File: src/rtl/layer_sequencer.sv
// ---------------------------------------------------------------------------
// layer_sequencer
//
// Purpose:
//    Walks every neuron of one network layer after a single start pulse from
//    the network-level controller. For each neuron it clears the MAC, streams
//    num_in weight/activation reads into it, launches the activation unit,
//    waits for its result and writes that result into the opposite ping-pong
//    activation bank. A one-cycle done pulse marks the end of the layer.
//
// Ports:
//    clk        - clock
//    reset      - synchronous, active-high reset; aborts any layer in flight
//    start      - one-cycle launch pulse, only honoured while idle
//    layer      - layer index; bit 0 selects the source activation bank
//    num_in     - inputs per neuron
//    num_out    - neurons in the layer
//    w_base     - first weight RAM address of the layer
//    act_done   - activation unit result valid, only honoured while waiting
//    rd_en      - weight/activation RAM read strobe
//    w_addr     - weight RAM read address
//    x_addr     - activation RAM read address {src_bank, input_idx}
//    mac_clr    - clear the MAC accumulator
//    mac_en     - accumulate RAM read data (rd_en delayed one cycle)
//    act_start  - one-cycle pulse launching the activation unit
//    wr_en      - activation RAM write strobe
//    wr_addr    - activation RAM write address {~src_bank, neuron_idx}
//    busy       - high whenever the sequencer is not idle
//    done       - one-cycle layer-complete pulse
// ---------------------------------------------------------------------------
module layer_sequencer #(
   parameter int ADDR_W = 8,
   parameter int CNT_W  = 4
) (
   input  logic              clk,
   input  logic              reset,
   input  logic              start,
   input  logic [1:0]        layer,
   input  logic [CNT_W-1:0]  num_in,
   input  logic [CNT_W-1:0]  num_out,
   input  logic [ADDR_W-1:0] w_base,
   input  logic              act_done,
   output logic              rd_en,
   output logic [ADDR_W-1:0] w_addr,
   output logic [CNT_W:0]    x_addr,
   output logic              mac_clr,
   output logic              mac_en,
   output logic              act_start,
   output logic              wr_en,
   output logic [CNT_W:0]    wr_addr,
   output logic              busy,
   output logic              done
);

   typedef enum logic [2:0] {
      S_IDLE,
      S_CLR,
      S_MAC,
      S_DRAIN,
      S_ACT,
      S_AWAIT,
      S_WRITE,
      S_DONE
   } state_t;

   state_t              state;

   // Configuration captured when a start is accepted, so the controller may
   // change its inputs freely while the layer runs.
   logic                src_bank;
   logic [CNT_W-1:0]    n_in;
   logic [CNT_W-1:0]    n_out;

   // Weight pointer runs across all neurons of the layer without reloading,
   // because a layer's weights are stored back to back in the weight RAM.
   logic [ADDR_W-1:0]   w_ptr;
   logic [CNT_W-1:0]    in_idx;
   logic [CNT_W-1:0]    neuron_idx;

   // Only the bank-select bit of the layer index matters to this block.
   logic                unused_layer_hi;
   assign unused_layer_hi = layer[1];

   // Single state machine. Every output is a register that is loaded on the
   // transition into the state that owns it, so outputs change exactly when
   // the state does and no input reaches an output combinationally. Pulse
   // outputs default low each cycle and are raised only for their state.
   // mac_en simply follows rd_en one cycle later, matching the one-cycle RAM
   // read latency, which keeps it high through the DRAIN cycle.
   always_ff @(posedge clk) begin
      if (reset) begin
         state      <= S_IDLE;
         src_bank   <= 1'b0;
         n_in       <= '0;
         n_out      <= '0;
         w_ptr      <= '0;
         in_idx     <= '0;
         neuron_idx <= '0;
         rd_en      <= 1'b0;
         w_addr     <= '0;
         x_addr     <= '0;
         mac_clr    <= 1'b0;
         mac_en     <= 1'b0;
         act_start  <= 1'b0;
         wr_en      <= 1'b0;
         wr_addr    <= '0;
         busy       <= 1'b0;
         done       <= 1'b0;
      end else begin
         rd_en     <= 1'b0;
         mac_clr   <= 1'b0;
         act_start <= 1'b0;
         wr_en     <= 1'b0;
         done      <= 1'b0;
         mac_en    <= rd_en;

         case (state)
            S_IDLE: begin
               if (start) begin
                  src_bank   <= layer[0];
                  n_in       <= num_in;
                  n_out      <= num_out;
                  w_ptr      <= w_base;
                  neuron_idx <= '0;
                  busy       <= 1'b1;
                  // An empty layer finishes at once without touching the RAMs.
                  if ((num_in == '0) || (num_out == '0)) begin
                     state <= S_DONE;
                     done  <= 1'b1;
                  end else begin
                     state   <= S_CLR;
                     mac_clr <= 1'b1;
                  end
               end
            end

            S_CLR: begin
               // Issue the first read of this neuron on the way into MAC.
               state  <= S_MAC;
               in_idx <= '0;
               rd_en  <= 1'b1;
               w_addr <= w_ptr;
               w_ptr  <= w_ptr + ADDR_W'(1);
               x_addr <= {src_bank, {CNT_W{1'b0}}};
            end

            S_MAC: begin
               // in_idx names the read currently on the bus; the next read is
               // only issued while there are inputs left.
               if (in_idx == (n_in - CNT_W'(1))) begin
                  state <= S_DRAIN;
               end else begin
                  in_idx <= in_idx + CNT_W'(1);
                  rd_en  <= 1'b1;
                  w_addr <= w_ptr;
                  w_ptr  <= w_ptr + ADDR_W'(1);
                  x_addr <= {src_bank, in_idx + CNT_W'(1)};
               end
            end

            S_DRAIN: begin
               state     <= S_ACT;
               act_start <= 1'b1;
            end

            S_ACT: begin
               state <= S_AWAIT;
            end

            S_AWAIT: begin
               if (act_done) begin
                  state   <= S_WRITE;
                  wr_en   <= 1'b1;
                  wr_addr <= {~src_bank, neuron_idx};
               end
            end

            S_WRITE: begin
               if (neuron_idx == (n_out - CNT_W'(1))) begin
                  state <= S_DONE;
                  done  <= 1'b1;
               end else begin
                  neuron_idx <= neuron_idx + CNT_W'(1);
                  state      <= S_CLR;
                  mac_clr    <= 1'b1;
               end
            end

            S_DONE: begin
               state <= S_IDLE;
               busy  <= 1'b0;
            end

            default: begin
               state <= S_IDLE;
               busy  <= 1'b0;
            end
         endcase
      end
   end

endmodule
File: config.mk
export PLATFORM = asap7
export DESIGN_NAME = layer_sequencer
export DESIGN_NICKNAME = d
export VERILOG_FILES = /design/src/rtl/layer_sequencer.sv
export SDC_FILE = /design/constraint.sdc
export NUM_CORES = 1
export LEC_CHECK = 0
export BUFFER_PORTS_ARGS = -buffer_cell BUFx2_ASAP7_75t_R
export CAP_MARGIN = 20
export CORE_UTILIZATION = 35
export CORNER = BC
export DETAILED_ROUTE_END_ITERATION = 12
export PLACE_DENSITY = 0.61
export SYNTH_ARGS = -nofsm -noshare
export SYNTH_HDL_FRONTEND = slang
export SYNTH_SLANG_ARGS = --single-unit
File: constraint.sdc
# times in ps, capacitances in fF
create_clock -name clk -period 259 [get_ports clk]
set_input_delay 12.95 -clock clk [delete_from_list [all_inputs] [get_ports clk]]
set_output_delay 12.95 -clock clk [all_outputs]
set_load 1 [all_outputs]
* Word level (Yosys, flattened, before mapping)
Cells that the tools add are included.
** Word-level totals
- Output and inout bits :: 25
- Word-level logic and storage cells :: 86
- Bits in registers :: 53
** Operators by class
- Bitwise logic cells :: 2
- $add $sub $neg :: 5
- Eq/ne operators :: 14
- Reductions and logical operators :: 16
- Mux-type cells :: 32
** Operators by type and width (number)
- 8-bit 2-to-1 mux :: 3
- 3-bit case mux with 8 select lines :: 1
- 8-bit case mux with 3 select lines :: 1
- 4-bit case mux with 2 select lines :: 2
- 8-bit case mux with 2 select lines :: 1
- 3-bit 2-to-1 mux :: 5
- 3-bit == test (second input constant) :: 4
- 4-bit 2-to-1 mux :: 3
- 1-bit 2-to-1 mux :: 10
- 2-bit != test (second input constant) :: 5
- 5-bit case mux with 2 select lines :: 1
- 3-bit AND reduction :: 3
- 4-bit by 1-bit adder with 4-bit output (second input constant) :: 2
- 8-bit by 1-bit adder with 8-bit output (second input constant) :: 1
- 4-bit == test :: 2
- 4-bit logical NOT :: 2
- 1-bit case mux with 2 select lines :: 4
- 2-bit AND reduction :: 4
- 4-bit by 1-bit subtractor with 4-bit output (second input constant) :: 2
- 3-bit by 2-bit == test with 1-bit output (second input constant) :: 2
- 2-bit nonzero test :: 3
- 5-bit 2-to-1 mux :: 1
- 3-bit by 1-bit == test with 1-bit output (second input constant) :: 1
- 3-bit logical NOT :: 1
- other kinds (4) :: 5

* Longest topological paths before layout
Gate-level depths: netlist (run 1).
- Depth in word-level cells :: 5
- Depth in mapped cells :: 8
- Gate-level depth less buffers :: 6

* Least setup slack after synthesis (run 1)
No wires, ideal clock.
- Path type :: register -> register
- Start point :: register, netlist name x_addr[2]
- End point :: register x_addr[3]
- Data arrival time :: 191.7 ps
- Stages on the path, launching flop included :: 9
- Setup slack :: 52.1 ps
- Library setup time :: 15.2 ps
- Cells stage by stage :: DFFHQNx1 > XNOR2x1 > XNOR2x1 > OA211x2 > AO21x1 > BUFx6f > BUFx12f > OAI21x1 > AND3x2
** RTL lines
- to (signal assigned) :: RTL line 144 : x_addr <= {src_bank, {CNT_W{1'b0}}};
- to (signal assigned) :: RTL line 157 : x_addr <= {src_bank, in_idx + CNT_W'(1)};
- to (decl) :: RTL line 45 : output logic [CNT_W:0] x_addr,

==> results.txt, run 1 <==
CP arrival: 258 ps
final worst slack: 35.3 ps
Setup-failing EPs final: 0
Fin Setup TNS: 0 ps
post-CTS sizing: 0
CP dominant cell by count: XNOR2x1
peak supply drop: 4600 µV
register area share after synthesis: 38.6%
Vias: 2639
Cells after Synth: 296
period utilisation layout: 86.4%
number of synthesis warnings: 1
Row Count: 37
Area growth syn-to-layout: 17.5%
fillcell total: 562
DIE AREA: 151 µm²
htree depth: 2
Worst-path clk slew: 33 ps
status: completed
Hold Path Class: input pin to register
largest net degree at the start of global routing: 26
Worst-Skew Late Latency: 42 ps
CTS tree: done
per-cell routed wire length: 1.62 µm
Critical Path Fanout Max: 25
sw frac: 33.9%
Worst Setup SP: x_addr[2]$_SDFFE_PP0P_
worst path cell trace: XNOR2x1 -> XNOR2x1 -> OA211x2 -> AO21x1 -> BUFx3 -> OAI21x1 -> AND3x2
origin of the critical flop-to-flop path: x_addr[2]$_SDFFE_PP0P_
combinational power share: 39.0%
R2R cell count: 7
crit path time final: 224 ps
GR Overflow Total: 0
commonest non-fill, non-tap cell in the layout: BUFx2
crit end category: register
Routed Antenna Nets: 0
hold endpoint: w_ptr[2]$_SDFFE_PP0P_
slowest cell on the critical path: DFFHQNx1
worst hold stages: 3
Synthesized Nets: 318
DPL Wire Length: 510 µm
Syn Std Cell Area: 37.1 µm²
synthesis-stage register bit count: 49
share of layout cells above drive strength 1: 43.2%
Die Height: 12.3 µm
Leak: 26.4 nW
relative slew slack: 71.8%
synth unique cells: 31
Synth async-reset ratio: 0%
Int Pwr: 0.000593 W
Max Slew Vio Count: 0
hold path start: reset
Iter 0 DRT Violations: 80
number of max-cap violations: 0
DRC: 0
Layout Nets: 380
Sequential Power Share: 45.7%
IO Count: 47
CTS root buf: BUFx2
All-Layer GR Usage: 5.90%
Total Wirelength: 701 µm
Net Sw Power: 0.000304 W
synthesized area per cell: 0.125 µm²
Setup WS pre-CTS: 36.3 ps
FMAX: 4.47 GHz
most frequent cells in the layout: 72 x BUFx2, 49 x INVx1, 49 x DFFHQNx1, 34 x OA211x2, 28 x NAND2x1
clk_skew: 3.63 ps
Max Root-Sink Buffers: 2
first-pass GRT wire length: 1170 µm
P per Cell Area: 20600 mW/mm²
RD Place Congestion: 0.512
Hold Vio Cnt, Final: 0
CTS Buf Count: 5
Core Box Area: 102 µm²
worst-margin pin slew: 90.3 ps
postcts setup bufs: 0
Setup crit start kind: register
Top delay family on crit path: compound AO/OA/AOI/OAI gates
vias in the first global route: 2596
Sink Count: 49
Port Buf Inserts: 45
vias per cell: 6.09
ys flop type: DFFHQNx1
Clk pwr share: 15.3%
Diodes inserted: 0
worst reg2reg setup slack: 35 ps
Die X: 12.3 µm
crit path buf inv count: 1
unrepaired setup endpoints after global routing: no
reg2reg end: x_addr[3]$_SDFFE_PP0P_
Crit Path Category: register to register
Req. time, crit path: 294 ps
Initial Util: 36.2%
Max stage delay on crit path: 54 ps
DR pass1 iterations: 3
-- cell usage after synthesis (3+ instances only) --
cell / number / share of area, %
NAND2x1: 28 / 6.6
AO21x1: 17 / 4.0
OA211x2: 34 / 11
AND2x2: 9 / 2.1
AO32x1: 6 / 1.9
XNOR2x2: 4 / 1.7
OR2x2: 6 / 1.4
INVx1: 49 / 5.8
OA21x2: 15 / 4.1
OAI21x1: 6 / 1.9
XOR2x2: 3 / 1.3
DFFHQNx1: 49 / 39
OR3x1: 8 / 1.9
AO22x1: 3 / 1.1
NOR2x1: 11 / 2.6
OR4x1: 3 / 0.83
BUFx2: 12 / 2.4
AND3x1: 12 / 2.8
XNOR2x1: 4 / 1.9
-- repair_timing --
action,4_1_cts,5_1_grt
hold endpoints to repair,17,4
setup endpoints to repair,0,0
hold buffers,17,4
-- cell type report --
class | instances | area, µm² | area share, %
flip-flops and latches | 49 | 14.3 | 32.8
repair buffers | 72 | 5.34 | 12.3
well taps | 74 | 2.16 | 4.95
clock inverters | 1 | 0.0729 | 0.167
inverters | 49 | 2.14 | 4.92
multi-input cells | 181 | 19.0 | 43.6
clock buffers | 7 | 0.554 | 1.27
-- worst reg2reg max path, stage delays in order, from the launching register on --
cell and delay (ps):
DFFHQNx1 54, XNOR2x1 23, XNOR2x1 19, OA211x2 31
AO21x1 16, BUFx3 29, OAI21x1 23, AND3x2 21
-- state kept, by name (all words and copies together), names as in the netlist --
name        cells
w_addr          8
w_ptr           8
n_in            4
mac_clr         1
done            1
state           3
mac_en          1
n_out           4
x_addr          5
wr_addr         5
busy            1
rd_en           1
neuron_idx      4
act_start       1
wr_en           1
src_bank        1
-- stage by stage --
step           area, µm²  hold WS [ps]  util, %  power (W)  cells
2_1_floorplan       37.1          24.0        -   0.000727    296
3_3_place_gp        41.4          36.5     40.4   0.000762    404
3_5_place_dp        41.4          36.5     40.4   0.000765    404
4_1_cts             43.3         0.179     42.2   0.000900    429
5_1_grt             43.6         0.802     42.5   0.000931    433
6_report            43.6         0.883     42.5   0.000897    433
-- per-layer routing --
metal  wire (µm)  GRT usage, %
M2           300          13.1
M3           324          11.6
M4            42          1.83
M5            33          2.34
M6             0             0
M7             0             0
-- cell families (layout without fill, tap and decap cells) --
| family | count (synthesis) | in the layout | synth area share, % |
|---|---|---|---|
| buffers and inverters | 66 | 129 | 10.2 |
| AO/OA/AOI/OAI | 85 | 85 | 25.3 |
| flip-flops | 49 | 49 | 38.6 |
| AND/OR/NAND/NOR | 85 | 85 | 21.0 |
| XOR/XNOR | 11 | 11 | 4.92 |
-- worst max-delay path by stage --
stage | endpoint | slack (ps) | depth (start not counted)
global placement | x_addr[1]$_SDFFE_PP0P_ | 38 | 7
finish | x_addr[3]$_SDFFE_PP0P_ | 35 | 7
global route | x_addr[3]$_SDFFE_PP0P_ | 26 | 7
floorplan | x_addr[3]$_SDFFE_PP0P_ | 52 | 8
detailed placement | x_addr[1]$_SDFFE_PP0P_ | 36 | 7
CTS | x_addr[3]$_SDFFE_PP0P_ | 38 | 7
-- power groups by stage --
| stage | sequential, W | combinational [W] | clock, W |
|---|---|---|---|
| 2_1_floorplan | 0.000414 | 0.000314 | 0 |
| 3_3_place_gp | 0.000421 | 0.000341 | 0 |
| 3_5_place_dp | 0.000421 | 0.000343 | 0 |
| 4_1_cts | 0.000410 | 0.000350 | 0.000141 |
| 5_1_grt | 0.000414 | 0.000369 | 0.000148 |
| 6_report | 0.000410 | 0.000350 | 0.000137 |
Power figures use the tool's default switching activity.
==> run 2, diff against run 1 <==
Clock period 259 ps to 240 ps, I/O delays scaled along.
==> run 2 against run 1 <==
  * Final cell count is 0.46% higher
  * Global-route usage hardly changed
  * Hold slack worse by 0.56 ps
  * Sequential power is 7.6% higher
  * Core utilization is 0.41 points higher
  * Wire length is 0.86% lower
  * Combinational power is 8.9% higher
  * First-iteration DRC count is 28% higher
  * Maximum frequency is 5.5% higher
  * Critical path depth stayed put
  * Clock-buffer cell count is 1 higher
  * Critical endpoint unchanged
  * Highest routed layer unchanged
==> results.txt, run 2 (same netlist as run 1, synthesis figures left out) <==
worst hold stages: 3 (unchanged)
Hold Vio Cnt, Final: 0 (unchanged)
CTS root buf: BUFx2
Diodes inserted: 0 (unchanged)
GR Overflow Total: 0 (unchanged)
clk_skew: 4.03 ps (+0.408 ps)
post-CTS sizing: 0 (unchanged)
Hold Path Class: input pin to register
Top delay family on crit path: compound AO/OA/AOI/OAI gates
largest net degree at the start of global routing: 26 (unchanged)
Finished Core Util: 42.9% (+0.41 points)
GRT busiest layer: M2
Max Slew Vio Count: 0 (unchanged)
vias in the first global route: 2576 (-0.77%)
Initial Util: 36.2% (unchanged)
Port Buf Inserts: 45 (unchanged)
relative slew slack: 77.2% (+5.5 points)
CTS tree: done
first-pass GRT wire length: 1160 µm (-0.77%)
Leak: 26.8 nW (+1.6%)
Layout Nets: 382 (+0.53%)
GR Util M3: 10.7% (-0.92 points)
Iter 0 DRT Violations: 102 (+28%)
vias per cell: 6.09 (about the same)
Largest regs: w_addr (8), w_ptr (8)
FMAX: 4.72 GHz (+5.5%)
htree depth: 2 (unchanged)
Sink Count: 49 (unchanged)
P per Cell Area: 22800 mW/mm² (+10%)
unrepaired setup endpoints after global routing: no
Crit Path Category: register to register
status: completed
crit path buf inv count: 1 (unchanged)
DPL Wire Length: 509 µm (-0.27%)
worst path cell trace: XNOR2x1 -> XNOR2x1 -> OA211x2 -> AO21x1 -> BUFx6f -> OAI21x1 -> AND3x2
M4 GRT Util: 1.91% (+0.080 points)
CP dominant cell by count: XNOR2x1
Row Count: 37 (unchanged)
peak supply drop: 5240 µV (+14%)
Vias: 2650 (+0.42%)
R2R cell count: 7 (unchanged)
share of layout cells above drive strength 1: 43.5% (+0.31 points)
Max Root-Sink Buffers: 2 (unchanged)
Req. time, crit path: 275 ps (-19 ps)
crit end category: register
per-cell routed wire length: 1.60 µm (-1.3%)
Total Wirelength: 695 µm (-0.86%)
CTS Buf Count: 5 (unchanged)
Die Height: 12.3 µm (unchanged)
IO Count: 47 (unchanged)
All-Layer GR Usage: 5.92% (+0.016 points)
Crit path depth: 7 (unchanged)
Setup crit start kind: register
slowest cell on the critical path: DFFHQNx1
Worst-path clk slew: 33 ps (about the same)
GR Util M2: 14.2% (+1.1 points)
most frequent cells in the layout: 72 x BUFx2, 49 x INVx1, 49 x DFFHQNx1, 34 x OA211x2, 28 x NAND2x1
crit path time final: 212 ps (-11.6 ps)
Worst-Skew Late Latency: 42 ps (about the same)
Max stage delay on crit path: 54 ps (about the same)
CP arrival: 247 ps (-11 ps)
Routed Antenna Nets: 0 (unchanged)
RD Place Congestion: 0.513 (about the same)
Core Box Area: 102 µm² (unchanged)
worst-margin pin slew: 72.8 ps (-17.4 ps)
DRC: 0 (unchanged)
DR pass1 iterations: 4 (+1)
Setup-failing EPs final: 0 (unchanged)
Critical Path Fanout Max: 25 (unchanged)
Fin Setup TNS: 0 ps (unchanged)
postcts setup bufs: 0 (unchanged)
number of max-cap violations: 0 (unchanged)
Area growth syn-to-layout: 18.6%
period utilisation layout: 88.4% (+2.0 points)
Die X: 12.3 µm (unchanged)
DIE AREA: 151 µm² (unchanged)
commonest non-fill, non-tap cell in the layout: BUFx2
## run 2: changes by cell type in the layout (fill, tap and decap cells not counted)
| cell | before | now |
|---|---|---|
| BUFx12 | 0 | 1 |
| BUFx4f | 1 | 2 |
| BUFx6f | 0 | 1 |
| INVx3 | 1 | 0 |
## run 2: metrics by stage
stage,instance area (µm²),power [W],hold slack [ps],cells,setup WS [ps]
after detailed placement,41.5,0.000827,35.6,405,26.2
after global routing,44.0,0.00104,1.15,435,20.4
after global placement,41.5,0.000825,35.6,405,27.9
after CTS,43.8,0.00100,0.0902,433,27.7
after floorplan,37.1,0.000785,23.1,296,33.1
final,44.0,0.00100,0.322,435,28.0
## run 2: final cells by class
| class | count | area (µm²) |
|---|---|---|
| repair buffers | 74 | 5.55 |
| fillers | 559 | 58.5 |
| clock buffers | 8 | 0.831 |
| flip-flops and latches | 49 | 14.3 |
| well taps | 74 | 2.16 |
| inverters | 49 | 2.14 |
| multi-input cells | 181 | 19.0 |
## run 2: power breakdown
part / total [W] / leakage, nW / internal, W / switching [W]
sequential: 0.000441 / 7.97 / 0.000394 / 0.0000470
clock: 0.000179 / 0.620 / 0.0000768 / 0.000102
combinational: 0.000381 / 18.2 / 0.000202 / 0.000179
total: 0.00100 / 26.8 / 0.000673 / 0.000327
## run 2: worst paths after layout
kind                                              from                      to  slack (ps)
worst max register to register  x_addr[2]$_SDFFE_PP0P_  x_addr[3]$_SDFFE_PP0P_          28
worst min-delay path                             reset   w_ptr[2]$_SDFFE_PP0P_         0.3
worst max-delay path            x_addr[2]$_SDFFE_PP0P_  x_addr[3]$_SDFFE_PP0P_          28
worst min register to register        rd_en$_SDFF_PP0_       mac_en$_SDFF_PP0_          37
## run 2: metal layers
layer	share of wire (%)	wire length [µm]
M2	45	310
M4	6.9	48
M7	0	0
M3	44	303
M5	4.7	33
M6	0	0
## run 2: tightest hold or removal path, delay by kind of cell
kind / cells / cell delay [ps]
buffers and inverters: 2 / 32
AOI/OAI and AO/OA: 1 / 10
## run 2: timing repair
item,4_1_cts,5_1_grt
endpoints found under the setup margin,0,0
hold buffers,20,2
endpoints found under the hold margin,17,2
==> run 3, diff against run 2 <==
Settings changed: ABC_AREA from default to 1, CORE_MARGIN from default to 2, GPL_ROUTABILITY_DRIVEN from default to 0.
==> run 3 against run 2 <==
  * Synthesized cell count rose by 14%
  * First-iteration DRC count shrank 43%
  * Critical path depth up 3
  * Total power increased by 65%
  * Maximum frequency is 2.6% lower
  * Combinational power grew 140%
  * Core utilization rose by 0.76 points
  * Setup slack got worse by 5.7 ps
  * Non-clock buffer count up 8
  * Largest cell class unchanged
==> results.txt, run 3 <==
Finished Cell Area: 49.7 µm² (+13%)
crit path buf inv count: 3 (+2)
Die X: 14.9 µm (+21%)
register area share after synthesis: 34.5% (-4.0 points)
htree depth: 2 (unchanged)
crit end category: register
largest area contributor in the netlist: DFFHQNx1
relative slew slack: 63.2% (-14 points)
origin of the critical flop-to-flop path: state[2]$_SDFFE_PP0P_
DIE AREA: 221 µm² (+46%)
Initial Util: 36.4% (+0.23 points)
Hold Vio Cnt, Final: 0 (unchanged)
Worst-Skew Late Latency: 45 ps (+2 ps)
Largest regs: w_addr (8), w_ptr (8)
Req. time, crit path: 273 ps (-2 ps)
Routed Antenna Nets: 0 (unchanged)
P per Cell Area: 33200 mW/mm² (+46%)
FMAX: 4.59 GHz (-2.6%)
hold endpoint: w_ptr[4]$_SDFFE_PP0P_
Critical Path Fanout Max: 10 (-60%)
share of layout cells above drive strength 1: 35.0% (-8.5 points)
DRC: 0 (unchanged)
All-Layer GR Usage: 4.57% (-1.3 points)
crit path time final: 218 ps (+5.72 ps)
clk_skew: 3.46 ps (-0.579 ps)
synth unique cells: 28 (-9.7%)
first-pass GRT wire length: 1350 µm (+17%)
vias in the first global route: 2810 (+9.1%)
DPL Wire Length: 604 µm (+19%)
most frequent cells in the layout: 72 x BUFx2, 51 x INVx1, 49 x DFFHQNx1, 42 x NAND2x1, 34 x AOI21x1
largest net degree at the start of global routing: 28 (+7.7%)
Area growth syn-to-layout: 20.0%
CTS tree: done
peak supply drop: 14200 µV (+170%)
synthesis-stage register bit count: 49 (unchanged)
Sink Count: 49 (unchanged)
CTS Buf Count: 5 (unchanged)
number of max-cap violations: 0 (unchanged)
Syn Std Cell Area: 41.4 µm² (+12%)
Max stage delay on crit path: 48 ps (-6 ps)
Setup-failing EPs final: 0 (unchanged)
per-cell routed wire length: 1.66 µm (+3.6%)
Layout Nets: 433 (+13%)
period utilisation layout: 90.7% (+2.4 points)
Diodes inserted: 0 (unchanged)
DR pass1 iterations: 2 (-2)
top-count cell post-synth: INVx1
Setup crit start kind: register
GR Overflow Total: 0 (unchanged)
Worst-path clk slew: 22 ps (-11 ps)
worst hold stages: 5 (+2)
Core Box Area: 114 µm² (+11%)
synthesized area per cell: 0.123 µm² (-1.9%)
top-area cell type share of the netlist area: 34.5% (-4.0 points)
unrepaired setup endpoints after global routing: no
Crit Path Category: register to register
Port Buf Inserts: 45 (unchanged)
Fin Setup TNS: 0 ps (unchanged)
status: completed
CTS root buf: BUFx4
Cells after Synth: 337 (+14%)
Hold Path Class: input pin to register
commonest cells in the netlist: 51 x INVx1, 49 x DFFHQNx1, 42 x NAND2x1
Max Slew Vio Count: 0 (unchanged)
CP arrival: 250 ps (+4 ps)
fillcell total: 619 (+11%)
Synth async-reset ratio: 0% (unchanged)
Iter 0 DRT Violations: 58 (-43%)
R2R cell count: 10 (+3)
IO Count: 47 (unchanged)
Total Wirelength: 811 µm (+17%)
worst hold slack: 0.843 ps (+0.521 ps)
ys flop type: DFFHQNx1
dpl cell area: 46.6 µm² (+12%)
Vias: 2881 (+8.7%)
Leak: 30.3 nW (+13%)
slowest cell on the critical path: DFFHQNx1
reg2reg end: w_ptr[1]$_SDFFE_PP0P_
post-CTS sizing: 0 (unchanged)
number of synthesis warnings: 1 (unchanged)
Max Root-Sink Buffers: 2 (unchanged)
Synthesized Nets: 359 (+13%)
vias per cell: 5.88 (-3.5%)
Top delay family on crit path: simple AND/OR/NAND/NOR gates
worst reg2reg setup slack: 22 ps (-6 ps)
Area contributors post-synth: DFFHQNx1 35%, AOI21x1 9.6%, NAND2x1 8.9%, NOR2x1 6.1%, OAI21x1 5.9%
worst path cell trace: AND2x4 -> NAND2x2 -> INVx6 -> NOR2x2 -> INVx6 -> NOR2x2 -> AOI21x1 -> BUFx6f -> OR2x2 -> AOI21x1
worst-margin pin slew: 118 ps (+44.9 ps)
hold path start: w_base[4]
Row Count: 39 (+5.4%)
Die Height: 14.9 µm (+21%)
commonest non-fill, non-tap cell in the layout: BUFx2
==> run 3: cell count changes in the layout (fill, tap and decap cells not counted), moves of 6 or more <==
cell | before | now
AO32x1 | 6 | 0
NOR2x1 | 11 | 29
NAND2x1 | 28 | 42
AOI21x1 | 1 | 34
XOR2x2 | 3 | 12
OAI21x1 | 6 | 21
OA211x2 | 34 | 10
OR3x1 | 8 | 1
==> run 3: timing repair <==
| action | CTS | global route |
|---|---|---|
| endpoints found under the setup margin | 0 | 0 |
| hold buffers | 27 | 0 |
| setup buffers | 0 | 0 |
| hold endpoints to repair | 17 | 0 |
==> run 3: power by group <==
part,internal [W],switching [W]
logic,0.000384,0.000524
clock network,0.000118,0.000109
registers,0.000446,0.0000678
==> run 3: worst max path at each step <==
stage	start	end	slack (ps)	cells after the start
after global routing	n_in[1]$_SDFFE_PP0P_	x_addr[4]$_SDFFE_PP0P_	15	7
after CTS	state[2]$_SDFFE_PP0P_	w_ptr[1]$_SDFFE_PP0P_	23	10
after global placement	n_in[1]$_SDFFE_PP0P_	w_addr[2]$_SDFFE_PP0P_	28	7
after floorplan	state[0]$_SDFFE_PP0P_	w_ptr[2]$_SDFFE_PP0P_	23	9
after detailed placement	state[2]$_SDFFE_PP0P_	w_ptr[4]$_SDFFE_PP0P_	25	10
final	state[2]$_SDFFE_PP0P_	w_ptr[1]$_SDFFE_PP0P_	22	10
==> run 3: layout make-up <==
class | instances | area, µm² | share of cell area, %
multi-input cells | 219 | 23.3 | 46.8
flip-flops and latches | 49 | 14.3 | 28.8
repair buffers | 82 | 6.18 | 12.4
inverters | 54 | 2.52 | 5.08
well taps | 78 | 2.27 | 4.58
clock buffers | 7 | 1.06 | 2.14
clock inverters | 1 | 0.0729 | 0.147
==> run 3: worst min-delay path: cells and delay by family <==
kind / cells / cell delay [ps]
AO/OA/AOI/OAI: 2 / 22
AND/OR/NAND/NOR: 2 / 13
buffers and inverters: 1 / 11
==> run 3: per-stage QoR <==
step | instances | setup WS (ps) | util, % | power [W]
floorplan | 337 | 23.4 | - | 0.00132
global placement | 455 | 28.3 | 40.9 | 0.00142
detailed placement | 455 | 25.0 | 40.9 | 0.00143
CTS | 490 | 22.7 | 43.7 | 0.00166
global route | 490 | 15.4 | 43.7 | 0.00171
finish | 490 | 22.2 | 43.7 | 0.00165
==> run 3: kinds of logic after synthesis <==
group	count (synthesis)	synth area share (%)
and+or+nand+nor	105	24.3
AOI/OAI and AO/OA	98	25.7
buffers and inverters	69	9.27
DFF	49	34.5
xor gates and xnor gates	16	6.20
==> run 3: metal layers <==
metal	share of wire, %	vias to the layer above	wire [µm]	GRT usage [%]
M4	7.2	29	58	2.04
M1	-	1221	-	-
M5	3.0	0	24	1.29
M2	44	1536	356	10.2
M7	0	-	0	0
M6	0	0	0	0
M3	46	95	371	8.77
